[config.mk]
export PLATFORM = ihp-sg13g2
export DESIGN_NAME = fp_alu
export DESIGN_NICKNAME = d
export VERILOG_FILES = /design/src/rtl/fp_alu.sv
export SDC_FILE = /design/constraint.sdc
export NUM_CORES = 1
export LEC_CHECK = 0
export BUFFER_PORTS_ARGS = -buffer_cell sg13g2_buf_2
export CAP_MARGIN = 20
export CORE_MARGIN = 20
export CORE_UTILIZATION = 40
export DETAILED_ROUTE_END_ITERATION = 7
export SLEW_MARGIN = 20
export SYNTH_ARGS = -nofsm -noshare
export SYNTH_HDL_FRONTEND = slang
export SYNTH_SLANG_ARGS = --single-unit
[constraint.sdc]
create_clock -name clk -period 7.8 [get_ports clk]
set_clock_uncertainty 0.15 [all_clocks]
set_input_delay 0.78 -clock clk [delete_from_list [all_inputs] [get_ports clk]]
set_output_delay 0.78 -clock clk [all_outputs]
set_load 0.01 [all_outputs]
[src/rtl/fp_alu.sv]
// Single-precision add/subtract with one registered result stage.
// Denormal inputs flush to zero; results round to nearest, ties to even.
module fp_alu (
    input  logic        clk,
    input  logic        rst,
    input  logic [31:0] a,
    input  logic [31:0] b,
    input  logic        op,
    output logic [31:0] out,
    output logic        overflow
);

    logic        sa, sb;
    logic [7:0]  ea, eb;
    logic [22:0] fa, fb;
    logic        a_zero, b_zero, a_inf, b_inf, a_nan, b_nan;

    assign sa = a[31];
    assign sb = b[31] ^ op;
    assign ea = a[30:23];
    assign eb = b[30:23];
    assign fa = a[22:0];
    assign fb = b[22:0];

    assign a_zero = (ea == 8'd0);
    assign b_zero = (eb == 8'd0);
    assign a_inf  = (ea == 8'hFF) && (fa == 23'd0);
    assign b_inf  = (eb == 8'hFF) && (fb == 23'd0);
    assign a_nan  = (ea == 8'hFF) && (fa != 23'd0);
    assign b_nan  = (eb == 8'hFF) && (fb != 23'd0);

    logic              swap;
    logic              s_big, s_small;
    logic [7:0]        e_big, e_small, diff;
    logic [23:0]       m_big, m_small;
    logic [52:0]       wide;
    logic [26:0]       small_al;
    logic [27:0]       sum;
    logic [4:0]        lzc;
    logic [26:0]       norm;
    logic signed [9:0] exp_n, exp_r;
    logic              round_up;
    logic [24:0]       mant_r;
    logic [22:0]       frac;
    logic [31:0]       res;
    logic              res_ov;

    always_comb begin
        swap     = ({eb, fb} > {ea, fa});
        s_big    = swap ? sb : sa;
        s_small  = swap ? sa : sb;
        e_big    = swap ? eb : ea;
        e_small  = swap ? ea : eb;
        m_big    = swap ? {1'b1, fb} : {1'b1, fa};
        m_small  = swap ? {1'b1, fa} : {1'b1, fb};
        diff     = e_big - e_small;

        // Aligned smaller mantissa: 24 bits + guard + round, sticky in bit 0.
        wide     = {m_small, 29'd0} >> diff;
        small_al = (diff >= 8'd26) ? 27'd1 : {wide[52:27], |wide[26:0]};

        if (s_big == s_small)
            sum = {1'b0, m_big, 3'b000} + {1'b0, small_al};
        else
            sum = {1'b0, m_big, 3'b000} - {1'b0, small_al};

        lzc = 5'd0;
        for (int i = 0; i < 27; i++)
            if (sum[i]) lzc = 5'(26 - i);

        if (sum[27]) begin
            norm  = {sum[27:2], sum[1] | sum[0]};
            exp_n = $signed({2'b00, e_big}) + 10'sd1;
        end else begin
            norm  = sum[26:0] << lzc;
            exp_n = $signed({2'b00, e_big}) - $signed({5'd0, lzc});
        end

        round_up = norm[2] & (norm[1] | norm[0] | norm[3]);
        mant_r   = {1'b0, norm[26:3]} + {24'd0, round_up};
        exp_r    = mant_r[24] ? exp_n + 10'sd1 : exp_n;
        frac     = mant_r[24] ? mant_r[23:1] : mant_r[22:0];

        res    = 32'd0;
        res_ov = 1'b0;
        if (a_nan || b_nan) begin
            res = 32'h7FC00000;
        end else if (a_inf && b_inf && (sa != sb)) begin
            res = 32'h7FC00000;
        end else if (a_inf) begin
            res = {sa, 8'hFF, 23'd0};
        end else if (b_inf) begin
            res = {sb, 8'hFF, 23'd0};
        end else if (a_zero && b_zero) begin
            res = {sa & sb, 31'd0};
        end else if (a_zero) begin
            res = {sb, b[30:0]};
        end else if (b_zero) begin
            res = {sa, a[30:0]};
        end else if (sum == 28'd0) begin
            res = 32'd0;
        end else if (exp_r >= 10'sd255) begin
            res    = {s_big, 8'hFF, 23'd0};
            res_ov = 1'b1;
        end else if (exp_r <= 10'sd0) begin
            res = {s_big, 31'd0};
        end else begin
            res = {s_big, exp_r[7:0], frac};
        end
    end

    always_ff @(posedge clk) begin
        if (rst) begin
            out      <= 32'd0;
            overflow <= 1'b0;
        end else begin
            out      <= res;
            overflow <= res_ov;
        end
    end

endmodule

**Word-level counts from Yosys, hierarchy flattened**

Cells that the tools add are included.

- Memories kept: 0
- Bits in latches: 0
- Register bits: 33
- Output and inout bits: 33
- Bits in read-only memories: 0
- Memory bits (writable): 0

- Equal/unequal tests: 4
- Bitwise logic cells: 6
- Multipliers: 0
- Shifts and indexed selects: 2
- Add/subtract/negate cells: 7
- Div/mod/pow operators: 0
- Multiplexer cells: 50
- Order comparisons: 4
- Reductions and logical operators: 19

Operators with widths:

| kind | number |
|---|---|
| two-way mux 32 bit | 6 |
| two-way mux 5 bit | 27 |
| two-way mux 31 bit | 4 |
| two-way mux 23 bit | 3 |
| two-way mux 27 bit | 2 |
| right shift 53 x 8 -> 53 bit | 1 |
| zero test 23 bit | 2 |
| nonzero test 23 bit | 2 |
| > comparator 31 bit | 1 |
| adder 27 x 27 -> 28 bit | 1 |
| zero test 28 bit | 1 |
| two-way mux 28 bit | 1 |
| subtractor 27 x 27 -> 28 bit | 1 |
| OR reduction 27 bit | 1 |
| left shift 27 x 5 -> 27 bit | 1 |
| adder 24 x 1 -> 25 bit | 1 |
| two-way mux 10 bit | 2 |
| equality test 8 bit, second input constant | 2 |
| zero test 8 bit | 2 |
| two-way mux 8 bit | 2 |
| adder 10 x 2 -> 10 bit, second input constant | 1 |
| >= comparator 10 x 9 -> 1 bit, second input constant | 1 |
| less-or-equal comparator 10 x 1 -> 1 bit, second input constant | 1 |
| adder 8 x 1 -> 9 bit, second input constant | 1 |
| other kinds (14) | 25 |

**Longest topological paths before layout**

- Depth in word-level cells: 53
- Depth in mapped cells: 57

**Least setup slack after synthesis**

Ideal clock, no wire load.

- Path type: input to register
- From: input port a[25]
- To: register out[11]
- Cell stages on the path: 52
- Setup slack: 799 ps
- Data arrival time: 6713 ps
- Path through: buf_2 -> xnor2_1 -> buf_2 -> nand4_1 -> or4_1 -> buf_4 -> o21ai_1 -> nand2_1 -> buf_4 -> nand3b_1 -> buf_8 -> and4_1 -> buf_1 -> or4_1 -> buf_1 -> o21ai_1 -> buf_2 -> buf_4 -> [16 not listed] -> o21ai_1 -> and3_1 -> buf_2 -> or3_1 -> a221oi_1 -> and4_1 -> buf_4 -> and4_1 -> buf_8 -> nand4_1 -> buf_4 -> nor4_2 -> xnor2_1 -> a221oi_1 -> buf_4 -> buf_4 -> nand3_1 -> a221oi_1

- Cells in the longest elaborated chain, start to end: 48

RTL lines:

| element | RTL line | text |
|---|---|---|
| start, declared | 6 | `input logic [31:0] a,` |
| > comparator 31 bit | 49 | `swap = ({eb, fb} > {ea, fa});` |
| two-way mux 8 bit, on equally long branches | 52, 53 |  |
| subtractor 8 bit | 56 | `diff = e_big - e_small;` |
| right shift 53 x 8 -> 53 bit | 59 | `wide = {m_small, 29'd0} >> diff;` |
| OR reduction 27 bit | 60 | `small_al = (diff >= 8'd26) ? 27'd1 : {wide[52:27], \|wide[26:0]};` |
| two-way mux 27 bit | 60 |  |
| subtractor 27 x 27 -> 28 bit / adder 27 x 27 -> 28 bit (equally long branches) | 65, 63 |  |
| two-way mux 28 bit | 62 | `if (s_big == s_small)` |
| [32 not listed] | - |  |
| adder 24 x 1 -> 25 bit | 80 | `mant_r = {1'b0, norm[26:3]} + {24'd0, round_up};` |
| two-way mux 10 bit | 81 | `exp_r = mant_r[24] ? exp_n + 10'sd1 : exp_n;` |
| less-or-equal comparator 10 x 1 -> 1 bit | 105 | `end else if (exp_r <= 10'sd0) begin` |
| two-way mux 31 bit | 105 |  |
| two-way mux 31 bit | 102 | `end else if (exp_r >= 10'sd255) begin` |
| two-way mux 32 bit | 100 | `end else if (sum == 28'd0) begin` |
| two-way mux 32 bit | 98 | `end else if (b_zero) begin` |
| two-way mux 32 bit | 96 | `end else if (a_zero) begin` |
| end signal, assigned | 117 | `out <= res;` |
| end, declared | 9 | `output logic [31:0] out,` |

Parallel ways exist; a longest one is shown, timed or not.
A chain may end at the register's enable or synchronous reset.

**Final worst setup path**

- From: input port a[25]
- To: register out[0]

The elaborated chain is that of the path after synthesis.

==> flow_summary.json <==
{
  "cts_made_buffers": 9,
  "crit_path_max_fanout": 8,
  "nets": 2885,
  "syn_avg_cell_area_um2": 10.7,
  "clk_pin_slew_ns": 0.03,
  "placed_cells": 2716,
  "worstHoldPathType": "primary input to flip-flop",
  "finalSetupViolations": 0,
  "die_x_um": 306,
  "ys_seq_area_share_pct": 5.71,
  "required_ns": 7.68,
  "cp-start-kind": "primary input",
  "synthDistinctLibCells": 36,
  "die_h_um": 306,
  "wl_metal3_um": 43700,
  "htreeDepth": 3,
  "die-area_um2": 93600,
  "max_cap_viol_count": 0,
  "yosys.area.top_type": "a21oi_1",
  "ir_worst_vdd_v": 0.00191,
  "layout_commonest_cell": "buf_1",
  "ant_nets": 0,
  "synthCells": 2647,
  "final_cell_mix": "351 x buf_1, 243 x nand2_1, 233 x o21ai_1",
  "start_util_pct": 40.9,
  "yosys-top-cells-area": "a21oi_1 7.5%, o21ai_1 7.5%, buf_1 7.1%",
  "slowest_stage": "a221oi_1",
  "timing.final.hold_violations": 0,
  "slew_headroom_pct": 72.9,
  "post-route-util_pct": 42.8,
  "gr-total-overflow": 0,
  "grtUsageTotal_pct": 13.0,
  "core-area_um2": 69200,
  "yosysWarnings": 1,
  "critPathKind": "primary input to flip-flop",
  "cts_tree": "built",
  "pin_count": 100,
  "synth.cell_area_um2": 28300,
  "wl_per_cell_um": 35.0,
  "ys_ff_latch": 33,
  "wl_metal2_um": 38700,
  "gp_congestion": 0.646,
  "status": "complete, no violations",
  "metal4_length_um": 14400,
  "fin_cells": 2823,
  "grt_start_max_net_pins": 9,
  "first_global_vias": 19500,
  "hpwl_um": 83000,
  "arrival_ns": 7.49,
  "synth_top_area_share_pct": 7.50,
  "max_freq_mhz": 131,
  "cts_buffer_depth": 2,
  "vias_per_cell": 7.80,
  "diodes": 0,
  "top_layer": "Metal5",
  "cellLeakagePower_nw": 2560,
  "cts_hold_buf": 0,
  "min_period_over_period_pct": 97.6,
  "drc": 0,
  "crit_top_cell": "buf_2",
  "drt-initial-drc-count": 2415,
  "drive_above_1_share_pct": 8.57,
  "max_stage_delay_ns": 0.29,
  "worstMarginPinSlew_ns": 0.680,
  "numPortBuffers": 99,
  "tapCellCount": 0,
  "end_kind": "flip-flop",
  "drt_wl_total_um": 98800,
  "cts_sinks": 33,
  "power.density_nw_per_um2": 84.8,
  "num_rows": 69,
  "grt_pass1_wl_um": 142000,
  "post-route-min-period_ns": 7.61,
  "area_growth_pct": 4.72,
  "drv_fanout": 0,
  "finalSetupTns_ns": 0,
  "antenna_found_initial": 0,
  "first_pass_iters": 5,
  "via_count": 22000,
  "cts_root_buffer": "buf_8",
  "ys.flop_type": "dfrbpq_1",
  "p_total_mw": 2.51,
  "final_max_slew_viol_count": 0
}
-- where the power goes --
group	switching [mW]	internal (mW)
Combinational	1.30	0.763
Sequential	0.0121	0.295
Clock	0.0537	0.0873
-- per-layer routing --
layer | track usage, % | vias to the layer above
Metal1 | - | 9724
Metal2 | 29.5 | 10200
Metal3 | 20.7 | 1966
Metal4 | 2.27 | 140
Metal5 | 0.690 | -
-- cell usage after synthesis, types with 41 or more instances --
| library cell | instances |
|---|---|
| a21o_1 | 104 |
| a21oi_1 | 234 |
| a221oi_1 | 118 |
| a22oi_1 | 63 |
| and2_1 | 85 |
| buf_1 | 277 |
| buf_2 | 74 |
| buf_4 | 41 |
| inv_1 | 69 |
| mux2_1 | 92 |
| nand2_1 | 249 |
| nand2b_1 | 71 |
| nand3_1 | 130 |
| nand4_1 | 61 |
| nor2_1 | 221 |
| nor3_1 | 94 |
| nor4_1 | 42 |
| o21ai_1 | 233 |
| xnor2_1 | 74 |
-- cells by family after synthesis --
group	Yosys count	share of synthesized area [%]
AND/OR/NAND/NOR	1154	37.0
AO/OA/AOI/OAI	758	28.4
buffers and inverters	478	14.3
multiplexers	115	9.00
XOR/XNOR	108	5.54
flip-flops	33	5.71
other	1	0.0257
-- sequential cells by signal, summed over array words and instances, names as in the netlist --
name      count
overflow      1
out          32
-- area by class of cell --
type                            instances  area [um^2]
Sequential cell                        33         1620
Fill cell                            4578        39600
Timing Repair Buffer                  536         4370
Clock buffer                            9          212
Inverter                               70          386
Clock inverter                          7         38.1
Multi-Input combinational cell       2135        22800
Tie cell                               33          240
-- critical path, delay by kind of cell --
| family | cells | cell delay, ns |
|---|---|---|
| AO/OA/AOI/OAI | 15 | 2.50 |
| XOR/XNOR | 2 | 0.22 |
| buffers and inverters | 15 | 1.89 |
| AND/OR/NAND/NOR | 15 | 2.09 |
-- stage by stage --
step / setup WS (ns) / cell area (um^2) / hold slack (ns)
after floorplan: 0.799 / 28500 / 0.787
after global placement: -0.144 / 28400 / 0.861
after detailed placement: -0.279 / 28400 / 0.860
after CTS: 0.00253 / 28700 / 0.700
after global routing: -0.0876 / 29600 / 0.719
final: 0.191 / 29600 / 0.708
-- path summary, 6_finish.rpt --
kind                   to  cells past startpoint   from
hold / removal    out[31]                      3  a[31]
setup / recovery   out[0]                     47  a[25]
-- timing repair --
action,in CTS,in global routing
pin swaps,6,54
setup buffers,7,84
setup endpoints to repair,22,32
resized for setup,0,50
(Power assumes the default switching activity.)
